This run uses the ASAP7 PDK with modified .lib files. The gates' delay, capacitance and power values were changed, so the results differ from those of the original ASAP7. The other PDK files (.lef, .gds, wire RC) are unchanged.

## src/rtl/gon_xbus.sv

```systemverilog
// Return-direction column bus: collects words from the column whose id matches
// col_tag into a 2-entry FIFO and presents them downstream tagged with the source.
module gon_xbus #(
  parameter int DATA_WIDTH    = 64,
  parameter int COL_TAG_WIDTH = 4,
  parameter int NUM_OF_COLS   = 14
) (
  input  logic                     clk,
  input  logic                     reset,
  input  logic [COL_TAG_WIDTH-1:0] col_tag,
  input  logic [COL_TAG_WIDTH-1:0] col_id  [0:NUM_OF_COLS-1],
  input  logic [DATA_WIDTH-1:0]    data_in [0:NUM_OF_COLS-1],
  input  logic [0:NUM_OF_COLS-1]   enable_in,
  output logic [0:NUM_OF_COLS-1]   ready_out,
  output logic [DATA_WIDTH-1:0]    data_out,
  output logic [COL_TAG_WIDTH-1:0] tag_out,
  output logic                     enable_out,
  input  logic                     ready_in,
  output logic                     multi_match_err
);

  logic [DATA_WIDTH-1:0]    r_mem_data [0:1];
  logic [COL_TAG_WIDTH-1:0] r_mem_tag  [0:1];
  logic                     r_rd_ptr;
  logic                     r_wr_ptr;
  logic [1:0]               r_count;
  logic                     r_multi_err;

  logic                     w_found;
  logic                     w_multi;
  logic                     w_sel_en;
  logic [DATA_WIDTH-1:0]    w_sel_data;
  logic [0:NUM_OF_COLS-1]   w_sel_onehot;
  logic                     w_not_full;
  logic                     w_push;
  logic                     w_pop;

  // Priority scan: the first matching column is served, any later match flags an error.
  always_comb begin
    w_found      = 1'b0;
    w_multi      = 1'b0;
    w_sel_en     = 1'b0;
    w_sel_data   = '0;
    w_sel_onehot = '0;
    for (int i = 0; i < NUM_OF_COLS; i++) begin
      if (col_id[i] == col_tag) begin
        if (w_found) begin
          w_multi = 1'b1;
        end else begin
          w_found         = 1'b1;
          w_sel_onehot[i] = 1'b1;
          w_sel_en        = enable_in[i];
          w_sel_data      = data_in[i];
        end
      end
    end
  end

  // Fullness comes from the registered count only, so a same-cycle pop never frees a slot.
  assign w_not_full = (r_count != 2'd2);
  assign ready_out  = (w_not_full && !reset) ? w_sel_onehot : '0;
  assign w_push     = w_found && w_sel_en && w_not_full && !reset;
  assign enable_out = (r_count != 2'd0);
  assign w_pop      = enable_out && ready_in;

  assign data_out        = r_mem_data[r_rd_ptr];
  assign tag_out         = r_mem_tag[r_rd_ptr];
  assign multi_match_err = r_multi_err;

  always_ff @(posedge clk) begin
    if (reset) begin
      r_rd_ptr    <= 1'b0;
      r_wr_ptr    <= 1'b0;
      r_count     <= 2'd0;
      r_multi_err <= 1'b0;
    end else begin
      if (w_push) r_wr_ptr <= ~r_wr_ptr;
      if (w_pop)  r_rd_ptr <= ~r_rd_ptr;
      case ({w_push, w_pop})
        2'b10:   r_count <= r_count + 2'd1;
        2'b01:   r_count <= r_count - 2'd1;
        default: r_count <= r_count;
      endcase
      if (w_multi) r_multi_err <= 1'b1;
    end
  end

  always_ff @(posedge clk) begin
    if (w_push) begin
      r_mem_data[r_wr_ptr] <= w_sel_data;
      r_mem_tag[r_wr_ptr]  <= col_tag;
    end
  end

endmodule

```

## config.mk

```make
export PLATFORM = asap7
export DESIGN_NAME = gon_xbus
export DESIGN_NICKNAME = d
export VERILOG_FILES = /design/src/rtl/gon_xbus.sv
export SDC_FILE = /design/constraint.sdc
export NUM_CORES = 1
export LEC_CHECK = 0
export ABC_AREA = 1
export ABC_CLOCK_PERIOD_IN_PS = 340
export BC_NLDM_LIB_FILES = /design/modified/asap7sc7p5t_AO_RVT_FF_nldm_211120.lib /design/modified/asap7sc7p5t_INVBUF_RVT_FF_nldm_220122.lib /design/modified/asap7sc7p5t_OA_RVT_FF_nldm_211120.lib /design/modified/asap7sc7p5t_SIMPLE_RVT_FF_nldm_211120.lib /design/modified/asap7sc7p5t_SEQ_RVT_FF_nldm_220123.lib
export BUFFER_PORTS_ARGS = -buffer_cell BUFx2_ASAP7_75t_R
export CAP_MARGIN = 20
export CORE_AREA = 1 1 35.6 35.8
export CORNER = BC
export DETAILED_ROUTE_END_ITERATION = 10
export DIE_AREA = 0 0 36.6 36.8
export PLACE_DENSITY = 0.49
export RECOVER_POWER = 25
export SLEW_MARGIN = 20
export SYNTH_ARGS = -nofsm -noshare
export SYNTH_HDL_FRONTEND = slang
export SYNTH_SLANG_ARGS = --single-unit
```

## constraint.sdc

```tcl
# times in ps, capacitances in fF
create_clock -name clk -period 340 [get_ports clk]
set_input_delay 68 -clock clk [delete_from_list [all_inputs] [get_ports clk]]
set_output_delay 68 -clock clk [all_outputs]
set_load 0.5 [all_outputs]
```

## asap7_excerpts/config.mk

```make
# Some lines of asap7/config.mk
# A value set with ?= is a default, which the design's own settings replace.
export DONT_USE_CELLS          = *x1p*_ASAP7* *xp*_ASAP7*
export DONT_USE_CELLS          += SDF* ICG*
export PLACE_DENSITY ?= 0.60
export MIN_ROUTING_LAYER       ?= M2
export MIN_CLK_ROUTING_LAYER   ?= M4
export MAX_ROUTING_LAYER       ?= M7
```

## asap7_excerpts/tech.lef

```lef
# Some lines of asap7/lef/asap7_tech_1x_201209.lef
LAYER M2
  TYPE ROUTING ;
  DIRECTION HORIZONTAL ;
  WIDTH 0.018 ;
  PITCH 0.045 0.036 ;
END M2
LAYER M3
  TYPE ROUTING ;
  DIRECTION VERTICAL ;
  PITCH 0.036 ;
  WIDTH 0.018 ;
END M3
LAYER M4
  TYPE ROUTING ;
  DIRECTION HORIZONTAL ;
  PITCH 0.048 ;
  WIDTH 0.024 ;
END M4
LAYER M5
  TYPE ROUTING ;
  DIRECTION VERTICAL ;
  PITCH 0.048 ;
  WIDTH 0.024 ;
END M5
LAYER M6
  TYPE ROUTING ;
  DIRECTION HORIZONTAL ;
  PITCH 0.064 ;
  WIDTH 0.032 ;
END M6
LAYER M7
  TYPE ROUTING ;
  DIRECTION VERTICAL ;
  PITCH 0.064 ;
  WIDTH 0.032 ;
  TYPE ROUTING ;
  DIRECTION VERTICAL ;
END M7
# Some lines of asap7/lef/asap7sc7p5t_28_R_1x_220121a.lef
SITE asap7sc7p5t
  CLASS CORE ;
  SIZE 0.054 BY 0.270 ;
END asap7sc7p5t
```

## asap7_excerpts/setRC.tcl

```tcl
# Some lines of asap7/setRC.tcl
# kohm/um and fF/um, for estimates until the routed wires are extracted.
set_layer_rc -layer M2 -resistance 4.62311E-02 -capacitance 1.84542E-01
set_layer_rc -layer M3 -resistance 3.63251E-02 -capacitance 1.53955E-01
set_layer_rc -layer M4 -resistance 2.03083E-02 -capacitance 1.89434E-01
set_layer_rc -layer M5 -resistance 1.93005E-02 -capacitance 1.71593E-01
set_layer_rc -layer M6 -resistance 1.18619E-02 -capacitance 1.76146E-01
set_layer_rc -layer M7 -resistance 1.25311E-02 -capacitance 1.47030E-01
set_wire_rc -signal -resistance 3.23151E-02 -capacitance 1.73323E-01
set_wire_rc -clock -resistance 5.13971E-02 -capacitance 1.44549E-01
```

## asap7_excerpts/modified/cells.lib

```liberty
/* modified .lib (not the original values) */
/* An excerpt, not the whole library; the values are the modified ones that the flow read. It holds,
   for a selection of cell families, the type with the most instances after synthesis. It also
   covers part of the worst setup path after synthesis. Delay tables are given for some arcs of that
   path, cut to the rows and columns near its slews and loads. The other tables are samples, cut to
   their first index points. All files have the units and conditions of the first. Other cells,
   attributes and tables are omitted. */
/* /design/modified/asap7sc7p5t_AO_RVT_FF_nldm_211120.lib (modified) */
library (asap7sc7p5t_AO_RVT_FF_nldm_211120) {
  delay_model : table_lookup;
  capacitive_load_unit (1,ff);
  leakage_power_unit : "1pW";
  time_unit : "1ps";
  voltage_unit : "1V";
  input_threshold_pct_fall : 50;
  input_threshold_pct_rise : 50;
  nom_voltage : 0.77;
  output_threshold_pct_fall : 50;
  output_threshold_pct_rise : 50;
  slew_lower_threshold_pct_fall : 10;
  slew_lower_threshold_pct_rise : 10;
  slew_upper_threshold_pct_fall : 90;
  slew_upper_threshold_pct_rise : 90;
  lu_table_template (delay_template_7x7_x1) {
    variable_1 : input_net_transition;
    variable_2 : total_output_net_capacitance;
  }
  power_lut_template (power_template_7x7_x1) {
    variable_1 : input_transition_time;
    variable_2 : total_output_net_capacitance;
  }
  cell (AO21x1_ASAP7_75t_R) {
    area : 0.08748;
    leakage_power () {
      value : 48.3889;
    }
    pin (Y) {
      direction : output;
      function : "(A1 * A2) + (B)";
      timing () {
        related_pin : "A1";
        timing_sense : positive_unate;
        timing_type : combinational;
        cell_rise (delay_template_7x7_x1) {
          index_1 ("5, 10");
          index_2 ("0.72, 1.44, 2.88");
          values ( \
            "11.3211, 13.4096, 17.1504", \
            "12.1272, 14.2191, 17.9549" \
          );
        }
      }
      internal_power () {
        related_pin : "B";
        when : "(!A1 * !A2)";
        rise_power (power_template_7x7_x1) {
          index_1 ("5, 10");
          index_2 ("0.72, 1.44, 2.88");
          values ( \
            "0.161932, 0.16955, 0.176156", \
            "0.154157, 0.160425, 0.167263" \
          );
        }
      }
    }
    pin (A1) {
      direction : input;
      capacitance : 0.545607;
    }
    pin (A2) {
      direction : input;
      capacitance : 0.558072;
    }
    pin (B) {
      direction : input;
      capacitance : 0.558327;
    }
  }
}
/* /design/modified/asap7sc7p5t_INVBUF_RVT_FF_nldm_220122.lib (modified) */
library (asap7sc7p5t_INVBUF_RVT_FF_nldm_211120) {
  lu_table_template (delay_template_7x7_x1) {
    variable_1 : input_net_transition;
    variable_2 : total_output_net_capacitance;
  }
  cell (BUFx2_ASAP7_75t_R) {
    area : 0.0729;
    leakage_power () {
      value : 65.2339;
    }
    pin (Y) {
      direction : output;
      function : "A";
    }
    pin (A) {
      direction : input;
      capacitance : 0.427011;
    }
  }
  cell (BUFx3_ASAP7_75t_R) {
    area : 0.08748;
    pin (Y) {
      direction : output;
      function : "A";
      timing () {
        related_pin : "A";
        timing_sense : positive_unate;
        timing_type : combinational;
        cell_rise (delay_template_7x7_x1) {
          index_1 ("10, 20, 40");
          index_2 ("5.76, 11.52");
          values ( \
            "15.5447, 20.2149", \
            "17.9471, 22.5795", \
            "21.1732, 25.8869" \
          );
        }
      }
    }
    pin (A) {
      direction : input;
      capacitance : 0.5132;
    }
  }
  cell (INVx1_ASAP7_75t_R) {
    area : 0.04374;
    leakage_power () {
      value : 26.7453;
    }
    pin (Y) {
      direction : output;
      function : "!A";
    }
    pin (A) {
      direction : input;
      capacitance : 0.50595;
    }
  }
  cell (INVx2_ASAP7_75t_R) {
    area : 0.05832;
    pin (Y) {
      direction : output;
      function : "!A";
      timing () {
        related_pin : "A";
        timing_sense : negative_unate;
        timing_type : combinational;
        cell_rise (delay_template_7x7_x1) {
          index_1 ("5, 10");
          index_2 ("1.44, 2.88, 5.76");
          values ( \
            "4.25531, 5.94655, 9.31213", \
            "5.46138, 7.42046, 10.7274" \
          );
        }
      }
    }
    pin (A) {
      direction : input;
      capacitance : 0.977133;
    }
  }
}
/* /design/modified/asap7sc7p5t_OA_RVT_FF_nldm_211120.lib (modified) */
library (asap7sc7p5t_OA_RVT_FF_nldm_211120) {
  lu_table_template (delay_template_7x7_x1) {
    variable_1 : input_net_transition;
    variable_2 : total_output_net_capacitance;
  }
  power_lut_template (power_template_7x7_x1) {
    variable_1 : input_transition_time;
    variable_2 : total_output_net_capacitance;
  }
  cell (OAI21x1_ASAP7_75t_R) {
    area : 0.11664;
    leakage_power () {
      value : 75.0912;
    }
    pin (Y) {
      direction : output;
      function : "(!A1 * !A2) + (!B)";
      timing () {
        related_pin : "A1";
        timing_sense : negative_unate;
        timing_type : combinational;
        cell_rise (delay_template_7x7_x1) {
          index_1 ("5, 10");
          index_2 ("0.72, 1.44, 2.88");
          values ( \
            "4.6507, 5.81942, 8.08067", \
            "5.56901, 6.71939, 8.98756" \
          );
        }
      }
      internal_power () {
        related_pin : "B";
        when : "(!A1 * A2)";
        rise_power (power_template_7x7_x1) {
          index_1 ("5, 10, 20");
          index_2 ("0.72, 1.44, 2.88");
          values ( \
            "0.600764, 0.61238, 0.628536", \
            "0.586846, 0.593856, 0.608667", \
            "0.587012, 0.592332, 0.597874" \
          );
        }
      }
    }
    pin (A1) {
      direction : input;
      capacitance : 1.16486;
    }
    pin (A2) {
      direction : input;
      capacitance : 1.01418;
    }
    pin (B) {
      direction : input;
      capacitance : 1.29616;
    }
  }
}
/* /design/modified/asap7sc7p5t_SIMPLE_RVT_FF_nldm_211120.lib (modified) */
library (asap7sc7p5t_SIMPLE_RVT_FF_nldm_250407) {
  lu_table_template (delay_template_7x7) {
    variable_1 : input_net_transition;
    variable_2 : total_output_net_capacitance;
  }
  cell (AND3x1_ASAP7_75t_R) {
    area : 0.08748;
    cell_leakage_power : 38.0446;
    leakage_power () {
      value : 38.0446;
    }
    pin (Y) {
      direction : output;
      function : "(A * B * C)";
      timing () {
        related_pin : "A";
        timing_sense : positive_unate;
        timing_type : combinational;
        cell_fall (delay_template_7x7) {
          index_1 ("10, 20");
          index_2 ("0.72, 1.44");
          values ( \
            "11.037, 12.8188", \
            "13.2773, 15.1241" \
          );
        }
      }
    }
    pin (A) {
      direction : input;
      capacitance : 0.574923;
    }
    pin (B) {
      direction : input;
      capacitance : 0.538953;
    }
    pin (C) {
      direction : input;
      capacitance : 0.567967;
    }
  }
  cell (NAND2x1_ASAP7_75t_R) {
    area : 0.08748;
    cell_leakage_power : 46.0044;
    leakage_power () {
      value : 46.0044;
    }
    pin (Y) {
      direction : output;
      function : "(!A) + (!B)";
      timing () {
        related_pin : "A";
        timing_sense : negative_unate;
        timing_type : combinational;
        cell_fall (delay_template_7x7) {
          index_1 ("5, 10, 20");
          index_2 ("0.72, 1.44");
          values ( \
            "3.45825, 4.37322", \
            "3.9813, 4.99711", \
            "4.65512, 5.82687" \
          );
        }
      }
    }
    pin (A) {
      direction : input;
      capacitance : 1.06819;
    }
    pin (B) {
      direction : input;
      capacitance : 1.06974;
    }
  }
  cell (NOR2x1_ASAP7_75t_R) {
    area : 0.08748;
    cell_leakage_power : 19.2666;
    leakage_power () {
      value : 19.2666;
    }
    pin (Y) {
      direction : output;
      function : "(!A * !B)";
      timing () {
        related_pin : "A";
        timing_sense : negative_unate;
        timing_type : combinational;
        cell_rise (delay_template_7x7) {
          index_1 ("5, 10");
          index_2 ("2.88, 5.76");
          values ( \
            "9.26006, 14.7282", \
            "10.2315, 15.7172" \
          );
        }
      }
      timing () {
        related_pin : "B";
        timing_sense : negative_unate;
        timing_type : combinational;
        cell_fall (delay_template_7x7) {
          index_1 ("5, 10, 20, 40, 80");
          index_2 ("0.72, 1.44, 2.88, 5.76");
          values ( \
            "4.2658, 5.61511, 8.18514, 13.1859", \
            "5.24937, 6.71352, 9.30861, 14.3411", \
            "6.51961, 8.45561, 11.5516, 16.6584", \
            "8.22599, 10.7425, 14.8055, 21.13", \
            "10.4834, 13.7943, 19.1354, 27.5143" \
          );
        }
      }
    }
    pin (A) {
      direction : input;
      capacitance : 1.06765;
    }
    pin (B) {
      direction : input;
      capacitance : 1.08211;
    }
  }
  cell (OR2x2_ASAP7_75t_R) {
    area : 0.08748;
    cell_leakage_power : 81.1672;
    leakage_power () {
      value : 81.1672;
    }
    pin (Y) {
      direction : output;
      function : "(A) + (B)";
      timing () {
        related_pin : "A";
        timing_sense : positive_unate;
        timing_type : combinational;
        cell_rise (delay_template_7x7) {
          index_1 ("5, 10");
          index_2 ("1.44, 2.88, 5.76");
          values ( \
            "14.2837, 16.639, 20.7911", \
            "15.8444, 18.1936, 22.3534" \
          );
        }
      }
    }
    pin (A) {
      direction : input;
      capacitance : 0.562637;
    }
    pin (B) {
      direction : input;
      capacitance : 0.560601;
    }
  }
  cell (XNOR2x2_ASAP7_75t_R) {
    area : 0.16038;
    cell_leakage_power : 117.317;
    leakage_power () {
      value : 117.317;
    }
    pin (Y) {
      direction : output;
      function : "(A * B) + (!A * !B)";
      timing () {
        related_pin : "A";
        timing_sense : non_unate;
        timing_type : combinational;
        cell_rise (delay_template_7x7) {
          index_1 ("5, 10");
          index_2 ("1.44, 2.88");
          values ( \
            "21.15, 23.4628", \
            "22.3285, 24.6468" \
          );
        }
      }
    }
    pin (A) {
      direction : input;
      capacitance : 1.16882;
    }
    pin (B) {
      direction : input;
      capacitance : 1.09549;
    }
  }
}
/* /design/modified/asap7sc7p5t_SEQ_RVT_FF_nldm_220123.lib (modified) */
library (asap7sc7p5t_SEQ_RVT_FF_nldm_220123) {
  lu_table_template (delay_template_7x7) {
    variable_1 : input_net_transition;
    variable_2 : total_output_net_capacitance;
  }
  power_lut_template (passive_power_template_7x1) {
    variable_1 : input_transition_time;
  }
  cell (DFFHQNx1_ASAP7_75t_R) {
    area : 0.2916;
    leakage_power () {
      value : 99.4607;
    }
    pin (QN) {
      direction : output;
      function : "IQN";
      timing () {
        related_pin : "CLK";
        timing_sense : non_unate;
        timing_type : rising_edge;
        cell_rise (delay_template_7x7) {
          index_1 ("5, 10, 20");
          index_2 ("0.72, 1.44, 2.88");
          values ( \
            "21.6031, 23.7352, 27.2211", \
            "22.6098, 24.7164, 28.2062", \
            "24.2507, 26.384, 29.8692" \
          );
        }
      }
    }
    pin (CLK) {
      direction : input;
      capacitance : 0.428048;
      internal_power () {
        when : "(!D * !QN)";
        fall_power (passive_power_template_7x1) {
          index_1 ("5, 10");
          values ( \
            "1.00002, 0.991943" \
          );
        }
      }
    }
    pin (D) {
      direction : input;
      capacitance : 0.509507;
    }
    ff (IQN,IQNN) {
      clocked_on : "CLK";
      next_state : "!D";
    }
  }
}
```

The following results are with the modified .lib, not the original.
### Word-level counts from Yosys, hierarchy flattened

Memories as Yosys holds them, arrays and structs flattened. A register that Yosys moved wholly into a read port is not among the register bits.
Index checks and enable logic that the tools add are counted.
Widths: inputs -> output; s select.

| operators by class | value |
|---|---|
| equal/unequal tests | 17 |
| $add $sub $neg | 2 |
| reductions and logical operators | 8 |
| muxes and demuxes | 128 |
| bitwise operators | 2 |

Operator list:

| kind | number |
|---|---|
| $mux 64 | 27 |
| $mux 1 | 99 |
| $eq 4x4->1 | 14 |
| $mux 14 | 1 |
| $logic_and 1x1->1 | 5 |
| $pmux 2 s2 | 1 |
| $reduce_bool 2->1 | 2 |
| $add 2x1->2 const B | 1 |
| $eq 2x1->1 const B | 1 |
| $eq 2x2->1 const B | 1 |
| $ne 2x2->1 const B | 1 |
| $not 1->1 | 2 |
| $sub 2x1->2 const B | 1 |
| $logic_not 1->1 | 1 |

| storage, ports and cells | value |
|---|---|
| memories | 2 |
| bits of input ports | 973 |
| RAM bits | 136 |
| output and inout port bits | 84 |
| register bits | 5 |
| logic and storage cells | 163 |

Memories:

| memory | words | bits a word | read ports | clocked after memory_dff | wr ports | RTL line | RTL |
|---|---|---|---|---|---|---|---|
| r_mem_data | 2 | 64 | 1 | 1 | 1 | 22 | `logic [DATA_WIDTH-1:0] r_mem_data [0:1];` |
| r_mem_tag | 2 | 4 | 1 | 1 | 1 | 23 | `logic [COL_TAG_WIDTH-1:0] r_mem_tag [0:1];` |

### Logic depth before layout (Yosys ltp)

| logic depth | value |
|---|---|
| depth in word-level cells | 33 |
| mapped depth | 27 |

### Worst setup path before layout

Ideal clock, no wire load.

| timing path | value |
|---|---|
| path type | input-to-output |
| from | in col_tag[2] |
| to | out ready_out[13] (netlist bit) |
| data arrival time | 272.9 ps |
| stages on the path | 20 |
| path slack | -0.9 ps |
| path through | BUFx6f > INVx2 > NAND2x1 > NAND2x1 > NAND2x1 > NOR2x1 > INVx1 > NAND2x1 > NOR2x2 > NAND3x1 > NOR2x2 > NAND2x1 > NOR2x1 > NAND2x2 > NOR2x2 > AND3x1 > INVx1 > BUFx3 > BUFx3 > NOR2x1 |

| between the ends | value |
|---|---|
| longest elaborated chain between the ends | 17 |
| elaborated cells on any way between the ends | 30 |
| classes of those cells | eq/ne: 14; mux: 16 |

Ends and longest elaborated chain:

| element | RTL line | RTL |
|---|---|---|
| start, declared | 10 | `input logic [COL_TAG_WIDTH-1:0] col_tag,` |
| $eq 4x4->1 | 46 | `if (col_id[i] == col_tag) begin` |
| $mux 1 (13 in series) | 46 |  |
| $mux 1 | 47 | `if (w_found) begin` |
| $mux 1 * | 46 |  |
| $mux 14 * | 61 | `assign ready_out = (w_not_full && !reset) ? w_sel_onehot : '0;` |
| end, declared | 14 | `output logic [0:NUM_OF_COLS-1] ready_out,` |

Every way passes the cells marked *; elsewhere a longest branch is shown, timed or not.

### Final worst setup path

| timing path | value |
|---|---|
| from | in col_tag[1] |
| to | out ready_out[8] (netlist bit) |

| between the ends | value |
|---|---|
| longest elaborated chain between the ends | 12 |
| elaborated cells on any way between the ends | 20 |
| classes of those cells | eq/ne: 9; mux: 11 |

Ends and longest elaborated chain:

| element | RTL line |
|---|---|
| $eq 4x4->1 | 46 |
| $mux 1 (8 in series) | 46 |
| $mux 1 | 47 |
| $mux 1 * | 46 |
| $mux 14 * | 61 |

Marks and branches as above.

### Use of the excerpt's cells after synthesis

Cells by type:

| library cell | number | area of all instances (µm²) |
|---|---|---|
| OAI21x1 | 398 | 46.423 |
| AO21x1 | 358 | 31.318 |
| NAND2x1 | 267 | 23.357 |
| INVx1 | 265 | 11.591 |
| BUFx2 | 149 | 10.862 |
| DFFHQNx1 | 142 | 41.407 |
| NOR2x1 | 136 | 11.897 |
| OR2x2 | 43 | 3.762 |
| BUFx3 | 32 | 2.799 |
| XNOR2x2 | 22 | 3.528 |
| AND3x1 | 21 | 1.837 |
| INVx2 | 9 | 0.525 |
| types not in the excerpt (26) | 455 | 58.859 |
| total | 2297 | 248.166 |

### Cell delays on the worst setup path before layout

Ideal clock, no wire load.

| launch | value |
|---|---|
| path type | input-to-output |
| arrival at the input port | 68.0 ps |

Arcs:

| library cell | arc | edges | input transition (ps) | fanout | load capacitance (fF) | arc delay (ps) | arrival at the output (ps) |
|---|---|---|---|---|---|---|---|
| BUFx6f | A->Y | fall->fall | 0.0 | 9 | 9.33 | 11.7 | 79.7 |
| INVx2 | A->Y | fall->rise | 9.9 | 3 | 3.20 | 7.8 | 87.5 |
| NAND2x1 | A->Y | rise->fall | 10.2 | 1 | 1.07 | 4.5 | 92.0 |
| NAND2x1 | B->Y | fall->rise | 5.0 | 1 | 1.07 | 4.4 | 96.4 |
| NAND2x1 | A->Y | rise->fall | 7.0 | 1 | 1.07 | 4.1 | 100.5 |
| NOR2x1 | A->Y | fall->rise | 4.9 | 5 | 4.03 | 11.4 | 111.9 |
| INVx1 | A->Y | rise->fall | 19.5 | 2 | 2.10 | 10.4 | 122.3 |
| NAND2x1 | A->Y | fall->rise | 12.9 | 1 | 2.18 | 8.8 | 131.1 |
| NOR2x2 | B->Y | rise->fall | 11.6 | 9 | 6.01 | 10.0 | 141.1 |
| NAND3x1 | A->Y | fall->rise | 14.8 | 2 | 3.26 | 10.7 | 151.8 |
| NOR2x2 | B->Y | rise->fall | 18.0 | 3 | 4.22 | 9.6 | 161.4 |
| NAND2x1 | B->Y | fall->rise | 12.5 | 1 | 1.08 | 5.8 | 167.2 |
| NOR2x1 | B->Y | rise->fall | 8.3 | 2 | 3.27 | 9.6 | 176.8 |
| NAND2x2 | B->Y | fall->rise | 17.0 | 9 | 7.55 | 11.5 | 188.3 |
| NOR2x2 | B->Y | rise->fall | 17.6 | 6 | 4.31 | 9.6 | 197.9 |
| AND3x1 | A->Y | fall->fall | 13.1 | 2 | 0.93 | 12.3 | 210.2 |
| INVx1 | A->Y | fall->rise | 6.7 | 8 | 4.04 | 12.6 | 222.8 |
| BUFx3 | A->Y | rise->rise | 22.3 | 10 | 10.68 | 22.3 | 245.1 |
| BUFx3 | A->Y | rise->rise | 21.6 | 10 | 10.20 | 21.8 | 266.9 |
| NOR2x1 | B->Y | rise->fall | 20.7 | 1 | 0.50 | 6.0 | 272.9 |

| at the end point | value |
|---|---|
| data arrival time | 272.9 ps |
| required time | 272.0 ps |
| path slack | -0.9 ps |

The following results are with the modified .lib, not the original.
==> metrics.md <==
| Metric | Value |
|---|---|
| Status | complete, no violations |
| Iter 0 DRT Violations | 491 |
| MaxCap Viol Count | 0 |
| Min-delay src | multi_match_err |
| Share of cells above drive strength 1 | 44.0% |
| Worst skew pair latency | 48 ps |
| Tcrit/Tclk final | 97.0% |
| Largest net degree at the start of global routing | 64 |
| Reg clk slew, reported paths | 8 ps |
| Crit path cell chain | BUFx2 -> BUFx4f -> XOR2x2 -> INVx1 -> AND3x1 -> INVx1 -> AND3x4 -> INVx3 -> BUFx6f -> NOR2x1 -> BUFx2 |
| M4 wire length | around 2.1 mm |
| GP Congestion | 0.654 |
| CTS tree | done |
| H-tree Lvls | 4 |
| # IOs | around 1100 |
| Pins Over Slew Limit | 0 |
| Slew HR | a little over two fifths |
| Max incr delay on CP | 24 ps |
| CTS Sinks | 142 |
| Layout Nets | 4293 |
| Syn_nets | 3270 |
| CP arrival | around 260 ps |
| Leakage | ~170 nW |
| Register area share after synthesis | 16.7% |
| Root buffer cell | BUFx8 |
| DPL Wire Length | ~14 mm |
| Warnings, synthesis | 1 |
| Endpoints failing hold | 0 |
| Maximum vdd drop | ~5.7 mV |
| Final WL | between 15 and 20 mm |
| Startpoint Class | input pin |
| Synthesized area | 248 µm² |
| Synth Area per Inst | between 0.1 and 0.15 µm² |
| CP max-delay cell | XOR2x2 |
| First-pass GRT wire length | 20.3 mm |
| Die height | 36.8 µm |
| M2 wire length | 5.41 mm |
| CP startpoint | col_tag[1] |
| Post-Syn Instances | 2297 |
| Die width | 36.6 µm |
| Hold slack final | 24.8 ps |
| Worst setup slack after placement | -3.76 ps |
| Critical path class | in -> out |
| P&R area growth vs syn | 38.8% |
| Pre-Repair DR Iteration Count | 4 |
| GRT Overall Usage | 13.5% |
| Unrepaired setup endpoints after global routing | false |
| Post-Place Cells | approximately 3600 |
| Vias in the first global route | 25400 |
| Worst Hold Class | reg -> reg |
| Initial Utilization | 20.8% |
| R2R Path Start | r_count[1] |
| #FFs+latches synth | 142 |
| Die Area | 1350 µm² |
| Number of diodes | 0 |
| Setup violators final | 0 |
| Site Rows | 128 |
| F_max | 3030 MHz |
| Core area | 1190 µm² |
| Vias per std cell | 7.56 |
| Cell area power density | 16200 nW/µm² |
| Worst setup margin | about 10 ps |
| Fin crit period | 330 ps |
| Worst-Margin Slew | between 150 and 200 ps |
| Buffers on Ports | 1056 |
| Hold-fix buffers, CTS | 0 |
| Post-detailed-route wirelength per cell | 4.33 µm |
| Antenna-violating nets left | 0 |
| CTS Buffer Depth | 2 |
| Final cell count without fillers | approximately 3700 |
| Min-Delay Endpoint | multi_match_err |
| Hold Crit Depth | 1 |
| GR Overflow Total | 0 |
| DRC Markers | 0 |
| M3 wire length | 6.67 mm |
| Crit path max fanout | 12 |
| Via count | between 20000 and 30000 |
| TritonCTS buffer count | 17 |
| Crit end category | output pin |
| R2r setup slk | 153 ps |
| R2R depth | 9 |
| Required time worst endpoint | 272 ps |
| Netlist cell types | 38 |
| Final Skew | 3.57 ps |
| R2r endpoint | r_mem_data[1][28] |
[worst max path at each step]
stage	endpoint	slack, ps
after global placement	r_mem_data[0][21]	-5
after detailed placement	r_mem_data[1][27]	-4
final	ready_out[8]	10
after CTS	ready_out[12]	3
after floorplan	ready_out[13]	1
after global routing	ready_out[12]	0.2
[state kept, by name, summed over array words and instances, names as in the netlist, named ones only]
name / cells
r_wr_ptr: 1
r_mem_tag: 8
r_count: 2
multi_match_err: 1
r_rd_ptr: 1
r_mem_data: 128
[kinds of logic (layout without fill, tap and decap cells)]
kind of cell / count (synthesis) / after routing / synth area share (%)
compound gates: 1107 / 1107 / 49.5
xor+xnor: 41 / 41 / 2.65
buf+inv: 474 / 1510 / 11.3
flops: 142 / 142 / 16.7
simple gates: 533 / 533 / 19.8
[metrics by stage]
step / setup TNS [ps] / instance area (µm²) / power [W] / util (%)
global placement: -34.9 / 335 / 0.00457 / 28.1
floorplan: 0 / 248 / 0.00363 / -
CTS: 0 / 344 / 0.00561 / 28.8
detailed placement: -24.2 / 335 / 0.00458 / 28.1
global route: 0 / 344 / 0.00574 / 28.8
finish: 0 / 344 / 0.00557 / 28.8
[per-layer routing]
metal / up-vias / track usage (%) / share of wire [%]
M1: 9945 / - / -
M5: 22 / 7.62 / 9.8
M3: 2214 / 24.6 / 42
M4: 772 / 8.16 / 13
M2: 14700 / 26.4 / 34
M6: 4 / 0.430 / 0.34
M7: - / 0 / 0
[where the power goes]
group,total [W],switching (W),internal (W)
Sequential,0.00177,0.000155,0.00161
Clock,0.00104,0.000287,0.000754
Combinational,0.00277,0.00129,0.00147
[layout by cell type, fill, tap and decap left out, drive strengths merged]
master   instances
AND2            14
AND3            22
AND4             3
AO21           358
AO22            59
AO221           37
AO32            12
AOI21           67
AOI211          16
AOI221           6
BUF           1223
CKINVDC          4
DFFHQN         142
INV            283
NAND2          270
NAND3           23
NOR2           140
NOR3             1
OA21            60
OA211           45
OA22             2
OA31             4
OAI21          398
OAI22           43
OR2             43
OR3              1
OR4             16
XNOR2           22
XOR2            19
[cell usage after synthesis, drive strengths merged]
cell	n	area [µm²]
OR4	16	1.63
AND4	3	0.306
OAI21	398	46.4
AOI211	16	2.80
INV	277	12.3
AO221	37	5.39
XOR2	19	3.05
AO21	358	31.3
AND2	14	1.28
NAND3	23	3.69
OR2	43	3.76
AO32	12	1.40
OAI22	43	6.27
NOR3	1	0.160
AND3	22	2.04
AOI221	6	1.22
XNOR2	22	3.53
BUF	197	15.7
AOI21	67	7.81
NOR2	140	12.5
OA211	45	5.25
OA31	4	0.875
OA22	2	0.292
OR3	1	0.0875
AO22	59	7.74
DFFHQN	142	41.4
OA21	60	6.12
NAND2	270	23.8
[cell type report]
| type | count | area [µm²] |
|---|---|---|
| timing repair buffer | 1201 | 93.3 |
| fill | 6084 | 850 |
| clock inverter | 10 | 1.91 |
| clock buffer | 22 | 7.13 |
| multi-input combinational | 1681 | 179 |
| tap | 321 | 9.36 |
| sequential | 142 | 41.4 |
| inverter | 277 | 12.4 |
[worst max-delay path: cells and delay by family]
kind / cells / cell delay, ps
xor gates and xnor gates: 1 / 24
buffers and inverters: 7 / 99
and+or+nand+nor: 3 / 51
[repair_timing]
item                                    CTS  global route
resized for setup                         0             2
endpoints found under the setup margin    0             3
setup buffers                             0             3
hold endpoints to repair                  0             0
Note: power is estimated with default switching activity, not from simulation.
